--- config.mk ---
export PLATFORM = asap7
export DESIGN_NAME = ser_to_par6
export DESIGN_NICKNAME = d
export VERILOG_FILES = /design/src/rtl/ser_to_par6_pkg.sv /design/src/rtl/ser_to_par6_shreg.sv /design/src/rtl/ser_to_par6.sv
export SDC_FILE = /design/constraint.sdc
export NUM_CORES = 1
export LEC_CHECK = 0
export BUFFER_PORTS_ARGS = -buffer_cell BUFx2_ASAP7_75t_R
export CORE_MARGIN = 2
export CORE_UTILIZATION = 55
export CORNER = BC
export DETAILED_ROUTE_END_ITERATION = 8
export PLACE_DENSITY = 0.78
export SYNTH_ARGS = -nofsm -noshare
export SYNTH_HDL_FRONTEND = slang
export SYNTH_SLANG_ARGS = --single-unit
--- constraint.sdc ---
# times in ps, capacitances in fF
create_clock -name clk_in -period 150 [get_ports clk_in]
set_input_delay 30 -clock clk_in [delete_from_list [all_inputs] [get_ports clk_in]]
set_output_delay 30 -clock clk_in [all_outputs]
set_load 0.5 [all_outputs]
--- src/rtl/ser_to_par6_pkg.sv ---
// rtl/ser_to_par6_pkg.sv - shared types and widths for ser_to_par6 (PARITY_CHECK_EN adds the PARITY state)
package ser_to_par6_pkg;

  localparam int DATA_W = 6;
  localparam int CNT_W  = 3;

  typedef enum logic [1:0] {
    ST_IDLE,
    ST_DATA
`ifdef PARITY_CHECK_EN
    ,
    ST_PARITY
`endif
  } state_t;

endpackage

--- src/rtl/ser_to_par6_shreg.sv ---
// rtl/ser_to_par6_shreg.sv - 6-bit shift register; MSB_FIRST=1 moves the first bit toward data[5]
module ser_to_par6_shreg
  import ser_to_par6_pkg::*;
#(
  parameter int MSB_FIRST = 1
) (
  input  logic              clk_in,
  input  logic              rst_in,
  input  logic              shift_en,
  input  logic              bit_in,
  output logic [DATA_W-1:0] data
);

  always_ff @(posedge clk_in or posedge rst_in) begin
    if (rst_in) begin
      data <= '0;
    end else if (shift_en) begin
      if (MSB_FIRST != 0) begin
        data <= {data[DATA_W-2:0], bit_in};
      end else begin
        data <= {bit_in, data[DATA_W-1:1]};
      end
    end
  end

endmodule

--- src/rtl/ser_to_par6.sv ---
// rtl/ser_to_par6.sv - framed serial-to-6-bit-parallel deserializer
// Define PARITY_CHECK_EN to expect and check a trailing even-parity bit.
module ser_to_par6
  import ser_to_par6_pkg::*;
#(
  parameter int MSB_FIRST = 1
) (
  input  logic              clk_in,
  input  logic              rst_in,
  input  logic              ser_in,
  input  logic              ser_en,
  output logic [DATA_W-1:0] par_out,
  output logic              par_valid,
  output logic              busy,
  output logic              parity_err
);

  state_t             state;
  logic [CNT_W-1:0]   cnt;
  logic               frame_done;
  logic               shift_en;
  logic [DATA_W-1:0]  shreg_q;
`ifdef PARITY_CHECK_EN
  logic               par_bit;
`endif

  assign shift_en = ser_en && (state == ST_DATA);

  ser_to_par6_shreg #(
    .MSB_FIRST(MSB_FIRST)
  ) u_shreg (
    .clk_in  (clk_in),
    .rst_in  (rst_in),
    .shift_en(shift_en),
    .bit_in  (ser_in),
    .data    (shreg_q)
  );

  // frame_done marks the final-bit edge; the word is published one edge later.
  always_ff @(posedge clk_in or posedge rst_in) begin
    if (rst_in) begin
      state      <= ST_IDLE;
      cnt        <= '0;
      frame_done <= 1'b0;
      busy       <= 1'b0;
      par_out    <= '0;
      par_valid  <= 1'b0;
`ifdef PARITY_CHECK_EN
      par_bit    <= 1'b0;
      parity_err <= 1'b0;
`endif
    end else begin
      frame_done <= 1'b0;
      par_valid  <= frame_done;
      if (frame_done) begin
        par_out <= shreg_q;
`ifdef PARITY_CHECK_EN
        parity_err <= (^shreg_q) ^ par_bit;
`endif
      end
      if (ser_en) begin
        case (state)
          ST_IDLE: begin
            if (ser_in) begin
              state <= ST_DATA;
              busy  <= 1'b1;
              cnt   <= '0;
            end
          end
          ST_DATA: begin
            if (cnt == CNT_W'(DATA_W - 1)) begin
              cnt <= '0;
`ifdef PARITY_CHECK_EN
              state <= ST_PARITY;
`else
              state      <= ST_IDLE;
              busy       <= 1'b0;
              frame_done <= 1'b1;
`endif
            end else begin
              cnt <= cnt + 1'b1;
            end
          end
`ifdef PARITY_CHECK_EN
          ST_PARITY: begin
            par_bit    <= ser_in;
            state      <= ST_IDLE;
            busy       <= 1'b0;
            frame_done <= 1'b1;
          end
`endif
          default: begin
            state <= ST_IDLE;
            busy  <= 1'b0;
          end
        endcase
      end
    end
  end

`ifndef PARITY_CHECK_EN
  assign parity_err = 1'b0;
`endif

endmodule

## Word-level counts from Yosys, hierarchy flattened

Index checks and enable logic that the tools add are counted.

| operators by class | value |
|---|---|
| $add $sub $neg | 1 |
| $mul | 0 |
| divide/modulo/power cells | 0 |
| order comparisons | 0 |
| equal/unequal tests | 4 |
| shift operators | 0 |
| muxes and demuxes | 12 |
| bitwise gates (word level) | 0 |
| reductions and logical operators | 5 |

Operators by type and width:

| operator | count |
|---|---|
| 2-to-1 mux 3 bit | 2 |
| case mux 3 bit (2 select lines) | 1 |
| AND reduction 3 bit | 2 |
| 2-to-1 mux 1 bit | 5 |
| 2-to-1 mux 2 bit | 2 |
| case mux 2 bit (2 select lines) | 1 |
| adder 3 x 1 -> 3 bit, second input constant | 1 |
| equality test 3 bit, second input constant | 1 |
| equality test 2 x 1 -> 1 bit, second input constant | 1 |
| logical NOT 2 bit | 1 |
| != test 2 x 1 -> 1 bit, second input constant | 1 |
| != test 2 bit, second input constant | 1 |
| case mux 1 bit (2 select lines) | 1 |
| nonzero test 2 bit | 1 |
| logical AND 1 bit | 1 |

| word-level totals | value |
|---|---|
| register bits | 20 |
| latch bits | 0 |
| bits in writable memories | 0 |
| ROM bits | 0 |
| input port bits | 4 |
| word-level logic and storage cells | 29 |
| memories | 0 |

## Longest topological paths before layout

Gate-level depths: netlist (run 1).

| logic depth | value |
|---|---|
| depth after elaboration | 4 |
| mapped depth | 5 |
| mapped depth without buffers | 4 |

## By module

Synthesis (run 1) repeated with hierarchy kept, for this count alone.

| unflattened totals | value |
|---|---|
| cells, all modules | 82 |
| area total of the unflattened synthesis | 12.043 µm² |

By module, submodules not included:

| module | instances | cells an instance | area an instance (µm²) |
|---|---|---|---|
| ser_to_par6 | 1 | 54 | 8.092 |
| ser_to_par6_shreg | 1 | 28 | 3.951 |

## Worst setup path after synthesis (run 1)

OpenSTA, ideal clock, no wires.

| timing | value |
|---|---|
| kind | register to register |
| start | register, netlist name busy |
| end | register cnt[0] |
| setup time | 14.7 ps |
| arrival | 108.2 ps |
| required time | 135.3 ps |
| setup slack | 27.1 ps |
| cell stages (with the launch flop) | 6 |
| path buffers | 1 |
| clock period less this slack | 122.9 ps |
| cell sequence | DFFASRHQNx1 > BUFx12f > INVx8 > OA21x2 > NOR2x1 > AO21x2 |

RTL lines:

| element | line | text |
|---|---|---|
| end signal, assigned | ser_to_par6.sv:81 | `cnt <= cnt + 1'b1;` |
| end, declared | ser_to_par6.sv:19 | `logic [CNT_W-1:0] cnt;` |

## Worst setup path after layout (run 1)

| timing | value |
|---|---|
| start | register busy |
| end | output port busy |

RTL lines:

| element | line | text |
|---|---|---|
| start, declared | ser_to_par6.sv:14 | `output logic busy,` |
| start signal, assigned | ser_to_par6.sv:45 | `busy <= 1'b0;` |
| start signal, assigned | ser_to_par6.sv:66 | `busy <= 1'b1;` |
| start signal, assigned | ser_to_par6.sv:77 | `busy <= 1'b0;` |

No word-level cell between the ends.

==> reports/qor.yml, run 1 <==
cts:
  cts_tree: "done"
  cts_num_sinks: 18
  h-tree-depth: 1
  postCtsSetupBuffers: 0
  numCtsBuffers: 3
  root_buffer: "BUFx2"
  cts-resized-gates: 0
  worstSkewPairLatency_ps: 32
  cts.path.max_buffers: 2
  path_clk_slew_ps: 21
  holdBufCountCts: 0
route:
  drtIter0Drc: 20
  detail_route.wl_per_cell_um: 1.31
  drt_wl_total_um: 188
  wl_m3_um: 98
  drc: 0
  num_vias: 757
  top_layer: "M5"
  wirelength_m2_um: 65
  drt-pass1-iter-count: 2
  m4_length_um: 18
  viasPerCell: 5.29
  drt.antenna.violating_nets: 0
sta:
  finalSetupViolCount: 0
  fin_skew_ps: 2.34
  timing.hold.ws_ps: 12.7
  timing.slew.headroom_pct: 66.3
  fin_crit_ps: 146
  report.final.hold_viol_count: 0
  setup_ws_ps: 4.48
  tightestPinTransition_ps: 108
  clock.fmax_ghz: 6.87
  fin_crit_sh_pct: 97.0
  maxSlewViolCount: 0
yosys:
  synthCells: 80
  synth_simple_gate_area_share_pct: 15.3
  avgSynthCellArea_sq_um: 0.153
  synth_fa_ha_area_share_pct: 0
  synth_area_leaders: "DFFASRHQNx1 (56%), OA21x2 (13%), INVx1 (6.4%)"
  synth_top_area_share_pct: 55.8
  synth-compound-area-share_pct: 16.7
  synth_warnings: 1
  ys_dominant_reg_cell: "DFFASRHQNx1"
  synth-xor-area-share_pct: 0
  ys_ff_latch: 18
  synth_area_leader_cell: "DFFASRHQNx1"
  synth_cell_types: 19
  ys_seq_area_share_pct: 55.8
  synth_comb_area_leader: "compound AO/OA/AOI/OAI gates"
  synth_top_cells_by_count: "DFFASRHQNx1 (18), INVx1 (18), OA21x2 (15)"
  ys_async_sr_fraction_pct: 100
  synth_area_sq_um: 12.2
floorplan:
  die_area_sq_um: 76.0
  pin_count: 13
  rows: 16
  start_util_pct: 61.0
  die_x_um: 8.72
  coreArea_sq_um: 20.1
  die_y_um: 8.72
placed_design:
  io_buffers: 11
  dp_hpwl_um: 148
  dp_slack_ps: 23.5
  placed_area_sq_um: 14.5
  dp_cells: 139
  gp_congestion: 0.506
pwr:
  p_leak_nw: 6.76
  peakVddDrop_v: 0.0176
  power.density_nw_per_um2: 52500
worst_hold_path:
  whs_path_depth: 3
  hold_path.class: "in2reg"
global_routing:
  grt_max_degree: 19
  grt_use_total_pct: 3.23
  overflow: 0
  grt_pass1_wl_um: 322
  grt_pass1_vias: 719
setup_path:
  critPathMaxFanout: 2
  cp-end-kind: "output pin"
  crit_type: "reg2out"
  arrival_ps: 116
  required_ps: 120
  rr_worst_depth: 4
  cp-start-kind: "flop"
cells_and_area:
  design_area_sq_um: 14.8
  fin_util_pct: 73.7
  drive_gt1_share_pct: 34.2
  syn2layout_area_growth_pct: 20.9
  final_cells: 143
  nets: 117
  n_antenna_cell: 0
outcome:
  status: "finished clean"
job:
  cap_viol_max_count: 0
## metal layers
layer / vias to the layer above / global-route usage (%)
M1: 292 / -
M2: 421 / 6.31
M3: 33 / 6.63
M4: 11 / 1.53
M5: 0 / 1.23
M6: 0 / 0
M7: - / 0
## sequential cells by signal (all words and copies together) (netlist names)
| name | count |
|---|---|
| par_out | 6 |
| u_shreg.data | 6 |
| cnt | 3 |
| busy | 1 |
| frame_done | 1 |
| par_valid | 1 |
## through the flow
| stage | power (mW) | TNS [ps] |
|---|---|---|
| after CTS | 0.774 | 0 |
| final | 0.777 | 0 |
| after global placement | 0.692 | 0 |
| after floorplan | 0.645 | 0 |
| after global routing | 0.806 | -0.0254 |
| after detailed placement | 0.699 | 0 |
## final cells by class
type / instances / area, sq um
tap: 32 / 0.933
inverter: 20 / 1.01
fill: 105 / 5.28
timing repair buffer: 14 / 1.06
tie: 19 / 0.831
multi-input combinational: 37 / 3.91
clock buffer: 3 / 0.219
sequential: 18 / 6.82
## logic make-up after synthesis
group | Yosys count
other | 2
AOI/OAI and AO/OA | 19
DFF | 18
and+or+nand+nor | 18
buffers and inverters | 23
## worst paths after layout
check                           startpoint              end  slack (ps)
worst max-delay path                  busy             busy           4
worst min-delay path                ser_in             busy          13
worst max register to register        busy  u_shreg.data[2]           9
min in group asynchronous           rst_in        par_valid          21
worst min register to register      cnt[2]           cnt[2]          42
max in group asynchronous           rst_in           cnt[0]         112
## layout by cell type, fill, tap and decap left out, types with 2 or more instances in the layout
| master | count |
|---|---|
| BUFx2 | 14 |
| BUFx3 | 3 |
| DFFASRHQNx1 | 18 |
| INVx1 | 18 |
| NAND2x1 | 6 |
| OA21x2 | 15 |
| OAI22x1 | 2 |
| OR3x1 | 6 |
| OR4x1 | 2 |
| TIEHIx1 | 18 |
## worst max-delay path, cell delays in order (launching register included)
cell	delay, ps
DFFASRHQNx1	61
INVx8	9
BUFx2	13
## power by group
part	internal (mW)	switching [mW]	total [mW]	leakage (nW)
logic	0.182	0.155	0.337	4.46
registers	0.297	0.0638	0.361	2.18
clock network	0.0274	0.0511	0.0784	0.130
total	0.507	0.270	0.777	6.76
(Power assumes the default switching activity.)
==> inputs of run 2 (changes only) <==
--- a/config.mk
+++ b/config.mk
@@ -5,6 +5,7 @@
 export SDC_FILE = /design/constraint.sdc
 export NUM_CORES = 1
 export LEC_CHECK = 0
+export ABC_AREA = 1
 export BUFFER_PORTS_ARGS = -buffer_cell BUFx2_ASAP7_75t_R
 export CORE_MARGIN = 2
 export CORE_UTILIZATION = 55
==> run 2 against run 1 <==
Effect of this change:
- die area up 0.76%
- synthesized area up 1.4%
- cell area up 3.1%
- hold slack worse by 1.4 ps
- via count up 2.4%
- first-iteration DRC count up 10%
- clock skew down 0.068 ps
- sequential share of layout area down 1.4 points
- register-to-register slack better by 7 ps
- clock power up 42%
- critical endpoint unchanged
==> reports/qor.yml, run 2 <==
global_routing:
  overflow: 0  # unchanged
  grt_use_total_pct: 3.24  # was 3.23%
  grt_pass1_vias: 696  # was 719
  grt_max_degree: 19  # unchanged
  grt_pass1_wl_um: 321  # was 322 um
pwr:
  peakVddDrop_v: 0.0129  # was 0.0176 V
  p_leak_nw: 6.33  # was 6.76 nW
  power.density_nw_per_um2: 50900  # was 52500 nW/um^2
setup_path:
  arrival_ps: 115  # was 116 ps
  cp-end-kind: "output pin"  # unchanged
  cp-start-kind: "flop"  # unchanged
  required_ps: 120  # about the same
  crit_type: "reg2out"  # unchanged
  critPathMaxFanout: 6  # was 2
floorplan:
  coreArea_sq_um: 20.1  # unchanged
  pin_count: 13  # unchanged
  start_util_pct: 61.8  # was 61.0%
  rows: 16  # unchanged
  die_x_um: 8.75  # was 8.72 um
  die_area_sq_um: 76.5  # was 76.0 sq um
  die_y_um: 8.75  # was 8.72 um
cells_and_area:
  top_regs: "par_out x6, u_shreg.data x6, cnt x3"  # unchanged
  nets: 119  # was 117
  drive_gt1_share_pct: 23.7  # was 34.2%
  syn2layout_area_growth_pct: 22.8  # was 20.9%
  fin_util_pct: 75.9  # was 73.7%
  nFillCells: 107  # was 105
  final_cell_mix: "DFFASRHQNx1 (18), TIEHIx1 (18), BUFx2 (14)"  # was INVx1 (18), DFFASRHQNx1 (18), TIEHIx1 (18)
  n_antenna_cell: 0  # unchanged
  design_area_sq_um: 15.2  # was 14.8 sq um
route:
  drt.antenna.violating_nets: 0  # unchanged
  m4_length_um: 24  # was 18 um
  wirelength_m2_um: 73  # was 65 um
  wl_m3_um: 81  # was 98 um
  drt_wl_total_um: 185  # was 188 um
  drt-pass1-iter-count: 2  # unchanged
  viasPerCell: 5.31  # was 5.29
  num_vias: 775  # was 757
  drtIter0Drc: 22  # was 20
  detail_route.wl_per_cell_um: 1.27  # was 1.31 um
  drc: 0  # unchanged
sta:
  fin_skew_ps: 2.27  # was 2.34 ps
  fin_crit_ps: 145  # was 146 ps
  clock.fmax_ghz: 6.89  # was 6.87 GHz
  setup_ws_ps: 4.91  # was 4.48 ps
  report.final.hold_viol_count: 0  # unchanged
  finalSetupViolCount: 0  # unchanged
  fin_crit_sh_pct: 96.7  # was 97.0%
  timing.slew.headroom_pct: 65.6  # was 66.3%
  maxSlewViolCount: 0  # unchanged
  tightestPinTransition_ps: 110  # was 108 ps
job:
  cap_viol_max_count: 0  # unchanged
placed_design:
  dp_slack_ps: 23.8  # was 23.5 ps
  dp_hpwl_um: 146  # was 148 um
  io_buffers: 11  # unchanged
  placed_area_sq_um: 14.6  # was 14.5 sq um
  gp_congestion: 0.516  # was 0.506
cts:
  numCtsBuffers: 3  # unchanged
  h-tree-depth: 1  # unchanged
  cts_num_sinks: 18  # unchanged
  worstSkewPairLatency_ps: 33  # was 32 ps
  cts.path.max_buffers: 2  # unchanged
  path_clk_slew_ps: 22  # was 21 ps
  root_buffer: "BUFx2"  # unchanged
  cts_tree: "done"  # unchanged
yosys:
  ys_seq_area_share_pct: 55.0  # was 55.8%
  synth_most_common_cell: "DFFASRHQNx1"
  synthCells: 82  # was 80
  synth_area_sq_um: 12.4  # was 12.2 sq um
  synth_area_leader_cell: "DFFASRHQNx1"  # unchanged
  ys_dominant_reg_cell: "DFFASRHQNx1"  # unchanged
  avgSynthCellArea_sq_um: 0.151  # was 0.153 sq um
  ys_ff_latch: 18  # unchanged
  synth_area_leaders: "DFFASRHQNx1 (55%), AO21x1 (9.2%), OAI21x1 (7.5%)"  # was DFFASRHQNx1 (56%), OA21x2 (13%), INVx1 (6.4%)
  synth_top_cells_by_count: "DFFASRHQNx1 (18), AO21x1 (13), INVx1 (13)"  # was DFFASRHQNx1 (18), INVx1 (18), OA21x2 (15)
  synth_warnings: 1  # unchanged
  ys_async_sr_fraction_pct: 100  # unchanged
  synth_cell_types: 19  # unchanged
  synth_top_area_share_pct: 55.0  # was 55.8%
worst_hold_path:
  hold_path.class: "in2reg"  # unchanged
outcome:
  status: "finished clean"  # unchanged
-- run 2: final timing paths --
check | cells past startpoint | start | endpoint | slack (ps)
min in group asynchronous | 2 | rst_in | par_out[5] | 18
worst min-delay path | 2 | ser_in | u_shreg.data[0] | 11
max in group asynchronous | 2 | rst_in | par_out[2] | 111
worst max-delay path | 3 | busy | busy | 5
worst max register to register | 5 | busy | u_shreg.data[1] | 16
worst min register to register | 1 | u_shreg.data[4] | u_shreg.data[5] | 40
-- run 2: cells by family after synthesis --
logic type / after synthesis / share of synthesized area [%]
AOI/OAI and AO/OA: 28 / 23.0
buffers and inverters: 20 / 10.5
DFF: 18 / 55.0
and+or+nand+nor: 14 / 10.8
other: 2 / 0.705
-- run 2: metrics by stage --
stage,power [mW],hold WS [ps],TNS (ps),instances
2_1_floorplan,0.594,32.9,0,99
3_3_place_gp,0.645,41.0,0,140
3_5_place_dp,0.649,41.1,0,140
4_1_cts,0.765,10.8,0,144
5_1_grt,0.808,9.22,-0.211,146
6_report,0.775,11.3,0,146
-- run 2: power by group --
group	leakage, nW	switching, mW	total, mW	internal (mW)
Sequential	1.99	0.0595	0.331	0.271
Combinational	4.06	0.180	0.333	0.153
Clock	0.283	0.0544	0.111	0.0570
Total	6.33	0.294	0.775	0.481
-- run 2: layout make-up --
cell class                      instances  area [sq um]  share of cell area [%]
Sequential cell                        18          6.82                    44.8
Multi-Input combinational cell         42          4.20                    27.6
Timing Repair Buffer                   15          1.21                    7.94
Tap cell                               32         0.933                    6.12
Inverter                               16         0.846                    5.55
Tie cell                               19         0.831                    5.45
Clock buffer                            4         0.394                    2.58
-- run 2: metal layers --
| layer | GRT usage (%) | share of wire [%] | vias to the layer above |
|---|---|---|---|
| M1 | - | - | 297 |
| M2 | 7.07 | 39 | 423 |
| M3 | 5.76 | 44 | 47 |
| M4 | 1.85 | 13 | 8 |
| M5 | 1.28 | 3.2 | 0 |
| M6 | 0 | 0 | 0 |
| M7 | 0 | 0 | - |
-- run 2: worst max-delay path: stages, from the launching register on --
cell,delay (ps)
DFFASRHQNx1,45
BUFx6f,18
INVx8,6
BUFx2,12
-- run 2: repair_timing --
| item | in CTS | in global routing |
|---|---|---|
| pin swaps | 0 | 0 |
| resized for setup | 2 | 0 |
| hold buffers | 0 | 0 |
| setup buffers | 0 | 2 |
| setup endpoints to repair | 1 | 1 |
==> inputs of run 3 (changes only) <==
--- a/config.mk
+++ b/config.mk
@@ -11,7 +11,7 @@
 export CORE_UTILIZATION = 55
 export CORNER = BC
 export DETAILED_ROUTE_END_ITERATION = 8
-export PLACE_DENSITY = 0.78
+export PLACE_DENSITY = 0.81
 export SYNTH_ARGS = -nofsm -noshare
 export SYNTH_HDL_FRONTEND = slang
 export SYNTH_SLANG_ARGS = --single-unit
==> run 3 against run 2 <==
Effect of this change:
- utilization decreased by 0.44 points
- combinational power increased by 3%
- clock-buffer cell count decreased by 1
- via count fell by 1.2%
- final cell count unchanged
- clock power down 29%
==> reports/qor.yml, run 3 (same netlist as run 2, synthesis figures left out) <==
global_routing:
  grt_use_total_pct: 3.33  # was 3.24%
  grt_pass1_vias: 712  # was 696
  overflow: 0  # unchanged
  grt_pass1_wl_um: 327  # was 321 um
  grt_max_degree: 19  # unchanged
route:
  drc: 0  # unchanged
  drt_wl_total_um: 197  # was 185 um
  num_vias: 766  # was 775
  drt.antenna.violating_nets: 0  # unchanged
  viasPerCell: 5.25  # was 5.31
  drt-pass1-iter-count: 2  # unchanged
  drtIter0Drc: 31  # was 22
  detail_route.wl_per_cell_um: 1.35  # was 1.27 um
cts:
  holdBufCountCts: 0  # unchanged
  root_buffer: "BUFx2"  # unchanged
  cts_tree: "done"  # unchanged
  worstSkewPairLatency_ps: 32  # was 33 ps
  path_clk_slew_ps: 21  # was 22 ps
  cts.path.max_buffers: 2  # unchanged
  cts_num_sinks: 18  # unchanged
  h-tree-depth: 1  # unchanged
  numCtsBuffers: 3  # unchanged
sta:
  tightestPinTransition_ps: 106  # was 110 ps
  fin_crit_ps: 146  # was 145 ps
  fin_tns_setup_ps: 0  # unchanged
  report.final.hold_viol_count: 0  # unchanged
  fin_skew_ps: 2.17  # was 2.27 ps
  setup_ws_ps: 4.03  # was 4.91 ps
  maxSlewViolCount: 0  # unchanged
  finalSetupViolCount: 0  # unchanged
  timing.hold.ws_ps: 12.6  # was 11.3 ps
  clock.fmax_ghz: 6.85  # was 6.89 GHz
  timing.slew.headroom_pct: 66.8  # was 65.6%
  fin_crit_sh_pct: 97.3  # was 96.7%
pwr:
  p_leak_nw: 6.22  # was 6.33 nW
  total_power_uw: 752  # was 775 uW
  peakVddDrop_v: 0.0142  # was 0.0129 V
  power.density_nw_per_um2: 49700  # was 50900 nW/um^2
cells_and_area:
  nFillCells: 107  # unchanged
  drive_gt1_share_pct: 23.7  # unchanged
  final_cells: 146  # unchanged
  final_cell_mix: "DFFASRHQNx1 (18), TIEHIx1 (18), BUFx2 (14)"  # unchanged
  nets: 120  # was 119
  n_antenna_cell: 0  # unchanged
  syn2layout_area_growth_pct: 22.1  # was 22.8%
  top_regs: "par_out x6, u_shreg.data x6, cnt x3"  # unchanged
  fin_util_pct: 75.5  # was 75.9%
  design_area_sq_um: 15.1  # was 15.2 sq um
floorplan:
  pin_count: 13  # unchanged
  start_util_pct: 61.8  # unchanged
  coreArea_sq_um: 20.1  # unchanged
  die_x_um: 8.75  # unchanged
  rows: 16  # unchanged
  die_y_um: 8.75  # unchanged
  die_area_sq_um: 76.5  # unchanged
worst_hold_path:
  whs_path_depth: 2  # unchanged
  min-delay-start: "ser_in"  # unchanged
  holdPathEnd: "u_shreg.data[0]"  # unchanged
  hold_path.class: "in2reg"  # unchanged
setup_path:
  crit_type: "reg2out"  # unchanged
  required_ps: 120  # about the same
  regToRegStartpoint: "busy"  # unchanged
  critPathMaxFanout: 8  # was 6
  cp-end-kind: "output pin"  # unchanged
  rrSetupSlack_ps: 5  # was 16 ps
  r2r_end: "u_shreg.data[4]"  # was u_shreg.data[1]
  cp-start-kind: "flop"  # unchanged
  rr_worst_depth: 6  # was 5
  arrival_ps: 116  # was 115 ps
outcome:
  status: "finished clean"  # unchanged
placed_design:
  gp_congestion: 0.501  # was 0.516
  dp_slack_ps: 23.9  # was 23.8 ps
  placed_area_sq_um: 14.6  # unchanged
  dp_hpwl_um: 152  # was 146 um
  dp_cells: 140  # unchanged
  io_buffers: 11  # unchanged
job:
  cap_viol_max_count: 0  # unchanged
==> run 3: repair_timing <==
item,in CTS,in global routing
setup endpoints to repair,1,1
setup buffers,0,3
gates resized for setup,2,0
==> run 3: worst max-delay path by stage <==
stage / startpoint / endpoint / depth (start not counted) / slack [ps]
2_1_floorplan: cnt[0] / frame_done / 3 / 31
3_3_place_gp: cnt[0] / frame_done / 3 / 24
3_5_place_dp: cnt[0] / frame_done / 3 / 24
4_1_cts: busy / busy / 3 / 2
5_1_grt: busy / busy / 3 / -0.8
6_report: busy / busy / 3 / 4
==> run 3: worst max-delay path, cell delays in order (launching register included) <==
cell         delay [ps]
DFFASRHQNx1          45
BUFx6f               18
INVx8                 7
BUFx2                13
==> run 3: area by class of cell <==
cell class / instances / area (sq um) / share of cell area [%]
repair buffers: 16 / 1.30 / 8.57
tie cells: 19 / 0.831 / 5.49
inverters: 16 / 0.846 / 5.58
multi-input cells: 42 / 4.20 / 27.7
well taps: 32 / 0.933 / 6.16
clock buffers: 3 / 0.219 / 1.44
flip-flops and latches: 18 / 6.82 / 45.0
==> run 3: per-layer routing <==
metal  global-route usage, %  routed length [um]
M3                      6.55                 103
M7                         0                   0
M4                      1.64                  21
M5                      1.12                   6
M6                         0                   0
M2                      6.93                  66
==> run 3: report_power, final <==
part / switching [mW] / total [mW] / leakage (nW) / internal (mW)
logic: 0.184 / 0.343 / 4.10 / 0.159
clock network: 0.0514 / 0.0788 / 0.130 / 0.0274
registers: 0.0589 / 0.330 / 1.99 / 0.271
